**config.mk**
```make
export PLATFORM = asap7
export DESIGN_NAME = add_seq_ctrl
export DESIGN_NICKNAME = d
export VERILOG_FILES = /design/src/rtl/add_seq_ctrl.sv
export SDC_FILE = /design/constraint.sdc
export NUM_CORES = 1
export LEC_CHECK = 0
export BUFFER_PORTS_ARGS = -buffer_cell BUFx2_ASAP7_75t_R
export CORE_UTILIZATION = 61
export CORNER = WC
export DETAILED_ROUTE_END_ITERATION = 8
export PLACE_DENSITY_LB_ADDON = 0.05
export SYNTH_ARGS = -nofsm -noshare
export SYNTH_HDL_FRONTEND = slang
export SYNTH_SLANG_ARGS = --single-unit
```
**constraint.sdc**
```tcl
# times in ps, capacitances in fF
create_clock -name clk -period 895 [get_ports clk]
set_input_delay 44.75 -clock clk [delete_from_list [all_inputs] [get_ports clk]]
set_output_delay 44.75 -clock clk [all_outputs]
set_load 2 [all_outputs]
```
**src/rtl/add_seq_ctrl.sv**
```systemverilog
// add_seq_ctrl: sequential adder/subtractor controller. It feeds WIDTH/SLICE
// beats of operand slices through an external combinational carry-lookahead
// slice and stitches the results into a WIDTH-bit sum.
// Optional feature macro: ADD_SEQ_CTRL_OVF_EN enables signed-overflow output;
// without it ovf is tied to 0.
module add_seq_ctrl #(
  parameter int WIDTH = 32,
  parameter int SLICE = 8
) (
  input  logic             clk,
  input  logic             rst_n,
  input  logic             start,
  input  logic             sub,
  input  logic [WIDTH-1:0] a,
  input  logic [WIDTH-1:0] b,
  output logic             ready,
  output logic             done,
  output logic [WIDTH-1:0] sum,
  output logic             cout,
  output logic             ovf,
  output logic [SLICE-1:0] slice_a,
  output logic [SLICE-1:0] slice_b,
  output logic             slice_cin,
  input  logic [SLICE-1:0] slice_sum,
  input  logic             slice_cout
);

  localparam int NBEATS = WIDTH / SLICE;
  localparam int BEAT_W = (NBEATS > 1) ? $clog2(NBEATS) : 1;
  localparam logic [BEAT_W-1:0] LAST_BEAT = BEAT_W'(NBEATS - 1);

  typedef enum logic [1:0] {
    S_IDLE = 2'd0,
    S_RUN  = 2'd1,
    S_DONE = 2'd2
  } state_e;

  state_e state_q, state_d;

  // The subtract request is fully captured by the inverted B operand and the
  // initial carry, so no separate flag is needed after acceptance.
  logic [WIDTH-1:0]  op_a_q;
  logic [WIDTH-1:0]  op_b_q;
  logic [WIDTH-1:0]  sum_q;
  logic              carry_q;
  logic              cout_q;
  logic [BEAT_W-1:0] beat_q;

  logic accept;
  logic last_beat;

  assign accept    = (state_q == S_IDLE) && start;
  assign last_beat = (state_q == S_RUN) && (beat_q == LAST_BEAT);

  // State register.
  // NOTE: sequential state uses non-blocking assignments so every flop samples
  // pre-edge values regardless of block ordering.
  always_ff @(posedge clk or negedge rst_n) begin
    if (!rst_n) state_q <= S_IDLE;
    else        state_q <= state_d;
  end

  // Next-state logic.
  // NOTE: a default assignment first keeps every path assigned, so no latch.
  always_comb begin
    state_d = state_q;
    case (state_q)
      S_IDLE:  if (start) state_d = S_RUN;
      S_RUN:   if (beat_q == LAST_BEAT) state_d = S_DONE;
      S_DONE:  state_d = S_IDLE;
      default: state_d = S_IDLE;
    endcase
  end

  // Outputs decoded from state and registers only; slices are zero outside RUN.
  always_comb begin
    ready     = 1'b0;
    done      = 1'b0;
    slice_a   = '0;
    slice_b   = '0;
    slice_cin = 1'b0;
    case (state_q)
      S_IDLE: ready = 1'b1;
      S_RUN: begin
        slice_a   = op_a_q[beat_q*SLICE +: SLICE];
        slice_b   = op_b_q[beat_q*SLICE +: SLICE];
        slice_cin = carry_q;
      end
      S_DONE:  done = 1'b1;
      default: ;
    endcase
  end

  // Operand capture on accept, then one slice result written per RUN beat.
  // NOTE: every datapath flop is reset here; there is no memory array, so
  // a full reset costs nothing and gives a clean post-reset state.
  always_ff @(posedge clk or negedge rst_n) begin
    if (!rst_n) begin
      op_a_q  <= '0;
      op_b_q  <= '0;
      sum_q   <= '0;
      carry_q <= 1'b0;
      cout_q  <= 1'b0;
      beat_q  <= '0;
    end else if (accept) begin
      op_a_q  <= a;
      op_b_q  <= b ^ {WIDTH{sub}};
      carry_q <= sub;
      beat_q  <= '0;
      sum_q   <= '0;
      cout_q  <= 1'b0;
    end else if (state_q == S_RUN) begin
      sum_q[beat_q*SLICE +: SLICE] <= slice_sum;
      carry_q <= slice_cout;
      if (last_beat) begin
        beat_q <= '0;
        cout_q <= slice_cout;
      end else begin
        beat_q <= beat_q + 1'b1;
      end
    end
  end

  assign sum  = sum_q;
  assign cout = cout_q;

`ifdef ADD_SEQ_CTRL_OVF_EN
  logic ovf_q;

  // Signed overflow: operands agree in sign but the result's sign differs.
  always_ff @(posedge clk or negedge rst_n) begin
    if (!rst_n)         ovf_q <= 1'b0;
    else if (accept)    ovf_q <= 1'b0;
    else if (last_beat) ovf_q <= (op_a_q[WIDTH-1] == op_b_q[WIDTH-1]) &&
                                 (slice_sum[SLICE-1] != op_a_q[WIDTH-1]);
  end

  assign ovf = ovf_q;
`else
  assign ovf = 1'b0;
`endif

endmodule

```
# [After elaboration in Yosys (flattened, before gate mapping)]
# Index checks and enable logic that the tools add are counted.
[word_totals] reg_bits=102 output_inout_bits=53 elab_cells=45
[op_classes] add_sub_neg=2 n_eq_ne=5 shifts=4 n_mux=19 bitwise=1 n_reduce_logical=7
[op_table] op="$mux 32" n=2
[op_table] op="$shiftx 32x6->8" n=2
[op_table] op="$neg 5->34" n=1
[op_table] op="$shift 8x34->32 const A" n=1
[op_table] op="$shiftx 8x34->32" n=1
[op_table] op="$bwmux 32" n=1
[op_table] op="$xor 32x32->32" n=1
[op_table] op="$mux 8" n=2
[op_table] op="$mux 2" n=5
[op_table] op="$mux 1" n=8
[op_table] op="$eq 2x2->1 const B" n=2
[op_table] op="$ne 2x2->1 const B" n=2
[op_table] op="$pmux 2 s2" n=1
[op_table] op="$reduce_and 2->1" n=2
[op_table] op="$reduce_bool 2->1" n=2
[op_table] op="$add 2x1->2 const B" n=1
[op_table] op="$eq 2x1->1 const B" n=1
[op_table] op="$logic_and 1x1->1" n=2
[op_table] op="$logic_not 2->1" n=1

# [Longest topological paths before layout]
# Gate-level depths: netlist of the first run.
[logic_depth] word_depth=5 ltp_mapped=6 ltp_nobuf=3

# [Worst setup path before layout of the first run]
# No wires, ideal clock.
[synth_timing] path_type="reg-to-output" start="register beat_q[1]" end="output port slice_a[0]" arrival_ps=330.1 required_time_ps=850.2 path_slack_ps=520.1 path_stages_with_launch=6 path_buffers=2 path_cell_list="DFFASRHQNx1 -> INVx3 -> BUFx3 -> BUFx2 -> OA211x2 -> OA21x2"
[synth_via] elab_chain_len=2
[synth_rtl] item="from (decl)" line="47" source="logic [BEAT_W-1:0] beat_q;"
[synth_rtl] item="from (signal assigned)" line="119" source="beat_q <= beat_q + 1'b1;"
[synth_rtl] item="$shiftx 32x6->8" line="85" source="slice_a = op_a_q[beat_q*SLICE +: SLICE];"
[synth_rtl] item="$mux 8" line="82" source="case (state_q)"
[synth_rtl] item="to (decl)" line="21" source="output logic [SLICE-1:0] slice_a,"
# No other way between the ends.

# [Final worst setup path of the first run]
[layout_timing] start="register beat_q[0]" end="output port slice_a[3]"
# The elaborated chain is that of the path after synthesis.

==> results of run 1 <==
-- worst max path at each step --
stage          startpoint          to  cells past startpoint
2_1_floorplan   beat_q[1]  slice_a[0]                      5
3_5_place_dp   state_q[1]     carry_q                      4
6_report        beat_q[0]  slice_a[3]                      5
4_1_cts         beat_q[0]  slice_b[4]                      5
5_1_grt         beat_q[0]  slice_a[4]                      5
3_3_place_gp   state_q[1]     carry_q                      4
-- cell type report --
| class | instances | area share (%) |
|---|---|---|
| flip-flops and latches | 102 | 38.38 |
| multi-input cells | 324 | 34.74 |
| repair buffers | 201 | 14.73 |
| tie cells | 103 | 4.472 |
| inverters | 78 | 3.474 |
| well taps | 86 | 2.490 |
| clock buffers | 12 | 1.361 |
| clock inverters | 4 | 0.3474 |
-- state kept, by name, indices dropped and copies added, names as in the netlist --
register,cells
state_q,2
cout,1
carry_q,1
op_a_q,32
sum,32
op_b_q,32
beat_q,2
-- worst register-to-register path: cells and delay by family (launching register included) --
| family | cells | stage delay [ps] |
|---|---|---|
| AND/OR/NAND/NOR | 1 | 154 |
| AO/OA/AOI/OAI | 2 | 106 |
| buffers and inverters | 1 | 99 |
| flip-flops | 1 | 173 |
-- repair_timing --
action,4_1_cts,5_1_grt
setup endpoints to repair,0,0
endpoints found under the hold margin,47,14
hold buffers,52,14
-- stage by stage --
| step | area (µm²) | total power, mW | utilization (%) |
|---|---|---|---|
| after global routing | 100.7 | 0.5857 | 74.04 |
| after CTS | 99.71 | 0.5626 | 73.29 |
| after detailed placement | 94.20 | 0.5032 | 69.24 |
| final | 100.7 | 0.5632 | 74.04 |
| after floorplan | 89.14 | 0.4853 | - |
| after global placement | 94.20 | 0.4997 | 69.24 |
-- cells in the final DEF, fill, tap and decap left out, drive strengths merged --
master / synthesis / routed
XNOR2: 16 / 16
NOR2: 16 / 16
AND5: 8 / 8
DFFASRHQN: 102 / 102
OA211: 60 / 60
OA21: 48 / 48
AOI211: 8 / 8
OR3: 1 / 1
TIELO: 1 / 1
AND4: 3 / 3
AND2: 19 / 19
OR5: 16 / 16
TIEHI: 1 / 102
BUF: 76 / 213
XOR2: 16 / 16
OR2: 1 / 1
INV: 78 / 82
AO221: 1 / 1
AO21: 34 / 34
OR4: 10 / 10
NAND3: 1 / 1
NAND2: 64 / 64
AND3: 2 / 2
-- power by group through the flow --
stage | Clock [mW] | Combinational [mW] | Sequential, mW
after global placement | 0 | 0.293 | 0.206
final | 0.0580 | 0.301 | 0.204
after detailed placement | 0 | 0.296 | 0.207
after CTS | 0.0585 | 0.300 | 0.204
after floorplan | 0 | 0.283 | 0.203
after global routing | 0.0614 | 0.317 | 0.207
-- metal layers --
metal,routed length [µm],track usage [%],vias to the layer above
M7,0,0,-
M6,0,0,0
M5,78,4.215,0
M4,179,2.879,77
M3,783,19.95,439
M2,636,26.86,3254
M1,-,-,2287
-- cells by family (layout without fill, tap and decap cells) --
logic type | Yosys count | count (layout) | synth area share (%)
AND/OR/NAND/NOR | 141 | 141 | 15.80
other | 2 | 103 | 0.1033
flip-flops | 102 | 102 | 45.64
XOR/XNOR | 32 | 32 | 6.057
AO/OA/AOI/OAI | 151 | 151 | 19.45
buffers and inverters | 154 | 295 | 12.96
==> results.md, run 1 <==
* Row count at 43
* Overall die area at 190.0 µm²
* Critical path startpoint category: register
* Synthesis warning total at 1
* Largest stage delay on the critical path at between 150 and 200 ps
* Hold Slack at 7.069 ps
* Count of final max-slew check failures at 0
* Startpoint-to-endpoint class of the critical path: reg -> out
* Fraction of synthesis flops using an asynchronous set or reset pin at 100.0%
* Via count of the first global-routing pass at 5640
* Avg Vias per Cell at 6.656
* Diodes inserted at 0
* Cell types with the largest area share after synthesis: DFFASRHQNx1_ASAP7_75t_R (46%), OA211x2_ASAP7_75t_R (8.3%), NAND2x1_ASAP7_75t_R (6.6%), OA21x2_ASAP7_75t_R (5.8%), INVx1_ASAP7_75t_R (3.9%)
* Result of the run: completed
* Req. time, crit path at 850 ps
* Maximum capacitance violations at 0
* Final antenna-violating net count at 0
* Maximum number of pins on one net before global-route repair at between 90 and 100
* Distinct cells, synth at 32
* Number of buffers on the longest clock path at 2
* Effective utilization at floorplan at 62.28%
* Pre-CTS setup slack at 350.8 ps
* P_int at approximately 0.35 mW
* Crit-path max FO at 65
* Wire length after detailed routing at approximately 1700 µm
* Cells along the critical path: BUFx5 > NAND2x1 > OA211x2 > OA21x2 > BUFx2
* DR iter-0 viols at about 200
* Unrepaired setup endpoints after global routing: false
* WP buf/inv at 2
* Overall Global Routing Usage at 10.87%
* Final weighted congestion of routability-driven global placement at 0.5817
* Master cell of the clock root buffer: BUFx4_ASAP7_75t_R
* Fraction of final layout cells with drive strength greater than 1 at 46.84%
* Power Dens Cells at 5591 nW/µm²
* Share of synthesized area occupied by flip-flops and latches at 45.64%
* Clock Power Share at 10.3%
* Capture instance of the worst register-to-register path: carry_q
* Dominant cell type by area after synthesis: DFFASRHQNx1_ASAP7_75t_R
* Level count of the clock H-tree at 3
* Number of vias after detailed routing at 6057
* Clock transition time at the flip-flop clock pins of the worst setup and hold paths at 42 ps
* Count of state elements after synthesis at about 100
* Width of the chip at 13.79 µm
* Dominant synthesized flop cell: DFFASRHQNx1_ASAP7_75t_R
* LEAKAGE at slightly above 900 nW
* TritonRoute pass-1 iters at 4
* Startpoint of the worst register-to-register path: state_q[1]
* Slew Limit Headroom at 17.80%
* Final count of negative-setup-slack endpoints at 0
* Post-synthesis cell count at between 500 and 600
* Worst-case clock skew at 6.145 ps
* CP max-delay cell: DFFASRHQNx1_ASAP7_75t_R
* Mapped Area at 84.72 µm²
* Average cell area after synthesis at 0.1456 µm²
* WHS Path Cells at 4
* Fill count at 711
* Share of the synthesized area in the top cell type at 45.64%
* Clock insertion delay at the later pin of the skew report at roughly 96 ps
* Y dimension of the die at 13.79 µm
* Growth of design area from synthesis to finish at 18.90%
* Clock tree from TritonCTS: done
* R2R depth at 4
* Overall overflow remaining after global route at 0
* Sequential cell fraction of total power at 36.2%
* Average detailed-routed wire length per instance at 1.843 µm
* Most frequently used cell type in the post-synthesis netlist: DFFASRHQNx1_ASAP7_75t_R
* Setup TNS at 0 ps
* Transition at the pin with the smallest max-transition slack at 263.0 ps
* Reg area at between 30 and 40 µm²
* Total DRC errors in the routed layout at 0
* Maximum operating frequency at ~1600 MHz
* Combinational Power Share at a little over half
* # nets final at 896
* Kind of cell with the highest combined delay on the critical path: buffers and inverters
* Classification of the worst-slack hold path: in -> reg
* Crit path capture type: primary output
* Area of the core at approximately 140 µm²
* Minimum clock period after layout at 623.5 ps
* Top cells by count, synth: DFFASRHQNx1_ASAP7_75t_R (102), INVx1_ASAP7_75t_R (75), NAND2x1_ASAP7_75t_R (64)
* Placed instance count at 828
* Switching share of power at 37.19%
* Resize count post-CTS at 0
* Largest vdd supply drop at roughly 2.6 mV
* Setup bufs post-CTS at 0
* Flop2flop setup slack at 334 ps
* Clock net sink count at 102
* Minimum setup slack in the final design at 271.5 ps
* NetSw at approximately 0.21 mW
* Worst Hold Endpoint: op_b_q[30]
* Top Ports at 130
* Hold path start: b[30]
* Global-route wire length before repair at 2705 µm
* Half-perimeter wire length of the detailed placement result at 1119 µm
* PortBufs at about 130
* Fin cells at a little over 900
* Arrival time at the worst endpoint at 579 ps
* Portion of the clock cycle consumed by the worst path in the final layout at roughly 70%
* Multi-input gate area at around 35 µm²
* Num CTS Buffers at 9
* Hold violation total from the final report at 0
Power figures use the tool's default switching activity.
==> inputs of run 2 (changes only) <==
--- a/config.mk
+++ b/config.mk
@@ -5,8 +5,9 @@
 export SDC_FILE = /design/constraint.sdc
 export NUM_CORES = 1
 export LEC_CHECK = 0
+export ABC_AREA = 1
 export BUFFER_PORTS_ARGS = -buffer_cell BUFx2_ASAP7_75t_R
-export CORE_UTILIZATION = 61
+export CORE_UTILIZATION = 51
 export CORNER = WC
 export DETAILED_ROUTE_END_ITERATION = 8
 export PLACE_DENSITY_LB_ADDON = 0.05
==> constraint.sdc (replaced) <==
# times in ps, capacitances in fF
create_clock -name clk -period 530 [get_ports clk]
set_input_delay 26.5 -clock clk [delete_from_list [all_inputs] [get_ports clk]]
set_output_delay 26.5 -clock clk [all_outputs]
set_load 2 [all_outputs]
==> run 2 against run 1 <==
Net effect:
- non-clock buffer count grew 49
- hold slack lost 0.67 ps
- via count shrank 0.26%
- sequential cell count is the same
- combinational power grew 65%
- critical path depth is the same
- die area grew 12%
- global-route usage shrank 0.51 points
- clock skew grew 0.58 ps
- core utilization shrank 5.8 points
- synthesized cell count shrank 3.8%
- critical path type unchanged
- clock-buffer cell count grew 3
==> results.md, run 2 <==
* Share of synthesized area occupied by flip-flops and latches at 47.80% (+2.2 points)
* Total Power at 0.9434 mW (+68%)
* Total DRC errors in the routed layout at 0 (unchanged)
* Minimum clock period after layout at 505.8 ps
* Crit path capture type: primary output
* Overall overflow remaining after global route at 0 (unchanged)
* Cells along the critical path: NOR2x2 > BUFx3 > AOI22x1 > AOI21x1 > BUFx2
* Y dimension of the die at 14.59 µm (+5.9%)
* Count of state elements after synthesis at 102 (unchanged)
* Result of the run: completed
* Area of the core at 155.6 µm² (+14%)
* Count of final max-slew check failures at 0 (unchanged)
* Slew Limit Headroom at 31.02% (+13 points)
* PortBufs at 128 (unchanged)
* Top Ports at 130 (unchanged)
* Level count of the clock H-tree at 3 (unchanged)
* P_int at 0.5477 mW (+55%)
* Maximum number of pins on one net before global-route repair at 80 (-12%)
* Final antenna-violating net count at 0 (unchanged)
* Largest stage delay on the critical path at 140 ps (-31 ps)
* Pre-CTS setup slack at 84.84 ps (-266.0 ps)
* DR iter-0 viols at 144 (-28%)
* Grt M2 use at 23.59% (-3.3 points)
* Mapped Area at 80.89 µm² (-4.5%)
* Setup TNS at 0 ps (unchanged)
* Row count at 46 (+7.0%)
* Distinct cells, synth at 22 (-31%)
* Hold Slack at 6.402 ps (-0.6671 ps)
* Synthesis warning total at 1 (unchanged)
* Portion of the clock cycle consumed by the worst path in the final layout at 95.43%
* Top cells by count, synth: INVx1_ASAP7_75t_R (107), DFFASRHQNx1_ASAP7_75t_R (102), NAND2x1_ASAP7_75t_R (73)
* Hold violation total from the final report at 0 (unchanged)
* End-of-flow core utilization at 68.27% (-5.8 points)
* Maximum capacitance violations at 0 (unchanged)
* Leading cell type in the layout, fill and taps excluded: BUFx2_ASAP7_75t_R
* Fraction of final layout cells with drive strength greater than 1 at 38.46% (-8.4 points)
* WHS Path Cells at 6 (+2)
* CP max-delay cell: DFFASRHQNx1_ASAP7_75t_R
* Power Dens Cells at 8881 nW/µm² (+59%)
* Width of the chip at 14.59 µm (+5.9%)
* Cell types with the largest area share after synthesis: DFFASRHQNx1_ASAP7_75t_R (48%), NAND2x1_ASAP7_75t_R (7.9%), XNOR2x2_ASAP7_75t_R (6.3%), INVx1_ASAP7_75t_R (5.8%), AOI22x1_ASAP7_75t_R (5.8%)
* Maximum operating frequency at 1977 MHz
* Summed area of non-filler cells in the final layout at 106.2 µm² (+5.5%)
* Growth of design area from synthesis to finish at 31.33%
* # nets final at 969 (+8.1%)
* Clock net sink count at 102 (unchanged)
* Critical path startpoint category: register
* Clock insertion delay at the later pin of the skew report at 96 ps (about the same)
* TritonRoute pass-1 iters at 3 (-1)
* M3 usage at 20.92% (+0.97 points)
* Number of buffers on the longest clock path at 2 (unchanged)
* Fin cells at 989 (+8.7%)
* Post-detailed-placement cell area at 95.76 µm² (+1.7%)
* Dominant cell type by area after synthesis: DFFASRHQNx1_ASAP7_75t_R
* Master cell of the clock root buffer: BUFx4_ASAP7_75t_R
* Overall die area at 213.0 µm² (+12%)
* Final weighted congestion of routability-driven global placement at 0.5816 (about the same)
* Combinational Power Share at 52.6% (-0.9 points)
* Most frequently used cell type in the post-synthesis netlist: INVx1_ASAP7_75t_R
* Post-synthesis cell count at 560 (-3.8%)
* Average cell area after synthesis at 0.1444 µm² (-0.77%)
* Overall Global Routing Usage at 10.36% (-0.51 points)
* M4 usage in global routing at 2.692% (-0.19 points)
* Final count of negative-setup-slack endpoints at 0 (unchanged)
* Placed instance count at 860 (+3.9%)
* Minimum setup slack in the final design at 24.21 ps (-247.2 ps)
* Largest vdd supply drop at 3.066 mV (+19%)
* NetSw at 0.3947 mW (+88%)
* WP buf/inv at 2 (unchanged)
* Wire length after detailed routing at 1747 µm (+4.2%)
* Most frequent cells in the layout: BUFx2_ASAP7_75t_R (242), INVx1_ASAP7_75t_R (107), DFFASRHQNx1_ASAP7_75t_R (102), TIEHIx1_ASAP7_75t_R (102), NAND2x1_ASAP7_75t_R (73)
* Unrepaired setup endpoints after global routing: false
* Sequential cell fraction of total power at 35.7% (-0.5 points)
* Worst path depth at 5 (unchanged)
* Fraction of synthesis flops using an asynchronous set or reset pin at 100.0% (unchanged)
* Diodes inserted at 0 (unchanged)
* Crit-path max FO at 10 (-85%)
* Global-route wire length before repair at 2818 µm (+4.2%)
* Transition at the pin with the smallest max-transition slack at 220.7 ps (-42.29 ps)
* Startpoint-to-endpoint class of the critical path: reg -> out
* Half-perimeter wire length of the detailed placement result at 1241 µm (+11%)
* R2R depth at 3 (-1)
* Req. time, crit path at 503 ps (-347 ps)
* Avg Vias per Cell at 6.108 (-8.2%)
* Classification of the worst-slack hold path: in -> reg
* Share of the synthesized area in the top cell type at 47.80% (+2.2 points)
* Switching share of power at 41.84% (+4.6 points)
* Clock tree from TritonCTS: done
* Clock Power Share at 11.8% (+1.5 points)
* Via count of the first global-routing pass at 5893 (+4.5%)
* Arrival time at the worst endpoint at 479 ps (-100 ps)
* Num CTS Buffers at 9 (unchanged)
* Clock transition time at the flip-flop clock pins of the worst setup and hold paths at 43 ps (about the same)
* Average detailed-routed wire length per instance at 1.766 µm (-4.1%)
* Highest-utilization routing layer at the global route stage: M2
* LEAKAGE at 1001 nW (+9.6%)
* Effective utilization at floorplan at 51.99% (-10 points)
* Kind of cell with the highest combined delay on the critical path: flip-flops
* Number of vias after detailed routing at 6041 (-0.26%)
* Dominant synthesized flop cell: DFFASRHQNx1_ASAP7_75t_R
* Worst-case clock skew at 6.727 ps (+0.5817 ps)
[run 2: per-layer routing]
| metal | routed length (µm) | vias up |
|---|---|---|
| M5 | 76 | 0 |
| M4 | 170 | 77 |
| M7 | 0 | - |
| M2 | 641 | 3302 |
| M6 | 0 | 0 |
| M3 | 858 | 368 |
| M1 | - | 2294 |
[run 2: path summary, 6_finish.rpt]
path / start / to / slack [ps]
worst min-delay path: slice_cout / cout / 6
worst max-delay path: beat_q[0] / slice_b[3] / 24
min in group asynchronous: rst_n / op_a_q[5] / 11
max in group asynchronous: rst_n / op_a_q[20] / 453
worst max register to register: state_q[1] / op_a_q[16] / 89
worst min register to register: sum[12] / sum[12] / 81
[run 2: layout make-up]
cell class,count,area [µm²]
fillers,845,49.37
tie cells,103,4.505
well taps,92,2.683
clock inverters,1,0.07290
flip-flops and latches,102,38.67
clock buffers,15,1.954
multi-input cells,313,34.67
inverters,113,5.045
repair buffers,250,18.63
[run 2: logic make-up after synthesis]
kind of cell	count (synthesis)	share of synthesized area, %
compound gates	161	22.60
xor+xnor	32	6.345
buf+inv	143	9.301
flops	102	47.80
other cells	2	0.1081
simple gates	120	13.84
[run 2: repair_timing]
action / 4_1_cts / 5_1_grt
hold endpoints to repair: 152 / 0
setup buffers: 4 / 0
hold buffers: 109 / 0
setup endpoints to repair: 16 / 0
[run 2: power groups by stage]
stage / sequential, mW / combinational (mW) / clock (mW)
floorplan: 0.332 / 0.391 / 0
global placement: 0.343 / 0.474 / 0
detailed placement: 0.344 / 0.478 / 0
CTS: 0.337 / 0.497 / 0.112
global route: 0.341 / 0.521 / 0.117
finish: 0.336 / 0.496 / 0.111
[run 2: worst register-to-register path, stage delays in order (launching register included)]
cell and delay (ps):
DFFASRHQNx1_ASAP7_75t_R 146, NAND3x2_ASAP7_75t_R 67, BUFx6f_ASAP7_75t_R 93, OA21x2_ASAP7_75t_R 107
==> inputs of run 3 (changes only) <==
--- a/config.mk
+++ b/config.mk
@@ -5,11 +5,13 @@
 export SDC_FILE = /design/constraint.sdc
 export NUM_CORES = 1
 export LEC_CHECK = 0
-export ABC_AREA = 1
 export BUFFER_PORTS_ARGS = -buffer_cell BUFx2_ASAP7_75t_R
-export CORE_UTILIZATION = 51
+export CELL_PAD_IN_SITES_DETAIL_PLACEMENT = 0
+export CELL_PAD_IN_SITES_GLOBAL_PLACEMENT = 2
+export CORE_UTILIZATION = 34
 export CORNER = WC
 export DETAILED_ROUTE_END_ITERATION = 8
+export GPL_ROUTABILITY_DRIVEN = 0
 export PLACE_DENSITY_LB_ADDON = 0.05
 export SYNTH_ARGS = -nofsm -noshare
 export SYNTH_HDL_FRONTEND = slang
==> run 3 against run 2 <==
Net effect:
- register-to-register slack improved by 3 ps
- power is 1.5% higher
- final cell count rose by 0.61%
- hold slack got worse by 1.5 ps
- final area down 0.60%
- clock skew down 0.91 ps
- first-iteration DRC count up 19%
- critical path depth did not move
==> results.md, run 3 (synthesized netlist as in run 1, its figures left out) <==
* LEAKAGE at 967.8 nW (-3.4%)
* Clock Power Share at 9.6% (-2.2 points)
* Number of buffers on the longest clock path at 2 (unchanged)
* TritonRoute pass-1 iters at 4 (+1)
* Global-route wire length before repair at 3031 µm (+7.6%)
* Fill count at 1345 (+59%)
* Classification of the worst-slack hold path: in -> reg
* P_int at 0.5954 mW (+8.7%)
* Leading cell type in the layout, fill and taps excluded: BUFx2_ASAP7_75t_R
* Number of vias after detailed routing at 6142 (+1.7%)
* Row count at 58 (+26%)
* Overall Global Routing Usage at 7.429% (-2.9 points)
* Area of the core at 246.1 µm² (+58%)
* Average detailed-routed wire length per instance at 1.917 µm (+8.5%)
* Worst Hold Endpoint: op_b_q[28]
* Clock insertion delay at the later pin of the skew report at 96 ps (about the same)
* Fin cells at 995 (+0.61%)
* Req. time, crit path at 503 ps (about the same)
* Wire length after detailed routing at 1907 µm (+9.2%)
* Diodes inserted at 0 (unchanged)
* Flop2flop setup slack at 91 ps (+3 ps)
* Total Power at 0.9574 mW (+1.5%)
* CP max-delay cell: DFFASRHQNx1_ASAP7_75t_R
* Result of the run: completed
* Most frequent cells in the layout: BUFx2_ASAP7_75t_R (251), DFFASRHQNx1_ASAP7_75t_R (102), TIEHIx1_ASAP7_75t_R (102)
* Overall die area at 316.3 µm² (+49%)
* Master cell of the clock root buffer: BUFx4_ASAP7_75t_R
* Maximum operating frequency at 1986 MHz (+0.45%)
* Critical path startpoint category: register
* Launching element of the worst setup path: beat_q[0]
* Top Ports at 130 (unchanged)
* Kind of cell with the highest combined delay on the critical path: flip-flops
* Overall overflow remaining after global route at 0 (unchanged)
* Crit path capture type: primary output
* Maximum number of pins on one net before global-route repair at 61 (-24%)
* Growth of design area from synthesis to finish at 24.63%
* Num CTS Buffers at 9 (unchanged)
* Slew Limit Headroom at 36.05% (+5.0 points)
* Setup TNS at 0 ps (unchanged)
* Final count of negative-setup-slack endpoints at 0 (unchanged)
* Largest stage delay on the critical path at 122 ps (-17 ps)
* Hold violation total from the final report at 0 (unchanged)
* Clock tree from TritonCTS: done
* Cells along the critical path: BUFx6f > NAND2x1 > OA211x2 > OA21x2 > BUFx2
* Crit-path max FO at 53 (+43)
* Via count of the first global-routing pass at 5957 (+1.1%)
* Total DRC errors in the routed layout at 0 (unchanged)
* Worst path depth at 5 (unchanged)
* Count of final max-slew check failures at 0 (unchanged)
* Clock transition time at the flip-flop clock pins of the worst setup and hold paths at 44 ps (about the same)
* Largest vdd supply drop at 3.219 mV (+5.0%)
* Reg area at 38.67 µm² (unchanged)
* Multi-input gate area at 34.99 µm² (+0.93%)
* Portion of the clock cycle consumed by the worst path in the final layout at 95.01% (-0.43 points)
* Fraction of final layout cells with drive strength greater than 1 at 50.28% (+12 points)
* Maximum capacitance violations at 0 (unchanged)
* Switching share of power at 37.71% (-4.1 points)
* Y dimension of the die at 17.79 µm (+22%)
* Avg Vias per Cell at 6.173 (+1.1%)
* R2R depth at 3 (unchanged)
* Combinational Power Share at 54.6% (+2.0 points)
* Startpoint-to-endpoint class of the critical path: reg -> out
* Placed instance count at 867 (+0.81%)
* WHS Path Cells at 5 (-1)
* # nets final at 951 (-1.9%)
* Capture instance of the worst register-to-register path: op_b_q[19]
* Unrepaired setup endpoints after global routing: false
* WP buf/inv at 2 (unchanged)
* Hold path start: b[28]
* Power Dens Cells at 9067 nW/µm² (+2.1%)
* Transition at the pin with the smallest max-transition slack at 204.6 ps (-16.11 ps)
* Minimum clock period after layout at 503.5 ps (-2.263 ps)
* Worst-case clock skew at 5.820 ps (-0.9066 ps)
* Arrival time at the worst endpoint at 477 ps (-2 ps)
* DR iter-0 viols at 171 (+19%)
* PortBufs at 128 (unchanged)
* NetSw at 0.3610 mW (-8.5%)
* Sequential cell fraction of total power at 35.8% (about the same)
* Clock net sink count at 102 (unchanged)
* Half-perimeter wire length of the detailed placement result at 1340 µm (+8.0%)
* Final antenna-violating net count at 0 (unchanged)
* Startpoint of the worst register-to-register path: state_q[0]
* Level count of the clock H-tree at 3 (unchanged)
* Effective utilization at floorplan at 34.43% (-18 points)
* Width of the chip at 17.79 µm (+22%)
run 3: metal layers:
layer,GRT usage (%),wire (µm),vias to the layer above
M5,2.438,72,0
M1,-,-,2397
M7,0,0,-
M3,15.60,955,275
M4,1.772,112,76
M2,16.47,767,3394
M6,0,0,0
run 3: timing repair:
item / in CTS / in global routing
endpoints found under the hold margin: 116 / 12
setup buffers: 0 / 0
hold buffers: 100 / 12
setup endpoints to repair: 12 / 0
run 3: final cells by class:
type | instances | area share (%)
flip-flops and latches | 102 | 36.62
clock inverters | 5 | 0.4004
multi-input cells | 324 | 33.14
well taps | 116 | 3.204
tie cells | 103 | 4.267
repair buffers | 256 | 18.03
inverters | 78 | 3.328
clock buffers | 11 | 1.008
run 3: worst max-delay path by stage:
| stage | slack [ps] | endpoint |
|---|---|---|
| 2_1_floorplan | 163 | sum[16] |
| 3_3_place_gp | 106 | sum[26] |
| 5_1_grt | 6 | slice_b[6] |
| 4_1_cts | 26 | slice_a[5] |
| 3_5_place_dp | 100 | sum[30] |
| 6_report | 26 | slice_b[4] |
run 3: tightest hold or removal path: cells and delay by family:
family	cells	cell delay, ps
buffers and inverters	2	42
XOR/XNOR	1	31
AO/OA/AOI/OAI	1	23
AND/OR/NAND/NOR	1	10
run 3: stage by stage:
stage	instance area [µm²]	worst slack [ps]	hold WS, ps	utilization, %
after floorplan	89.14	163.1	-1.748	-
after global placement	95.82	105.8	62.57	38.94
after detailed placement	95.82	99.51	63.03	38.94
after CTS	104.7	26.08	0.1957	42.55
after global routing	105.6	5.685	0.2780	42.91
final	105.6	26.47	4.917	42.91
run 3: power by group through the flow:
stage / Combinational (mW) / Clock (mW) / Sequential [mW]
5_1_grt: 0.556 / 0.0998 / 0.348
6_report: 0.523 / 0.0918 / 0.343
3_3_place_gp: 0.508 / 0 / 0.349
4_1_cts: 0.528 / 0.0945 / 0.344
2_1_floorplan: 0.477 / 0 / 0.342
3_5_place_dp: 0.511 / 0 / 0.349
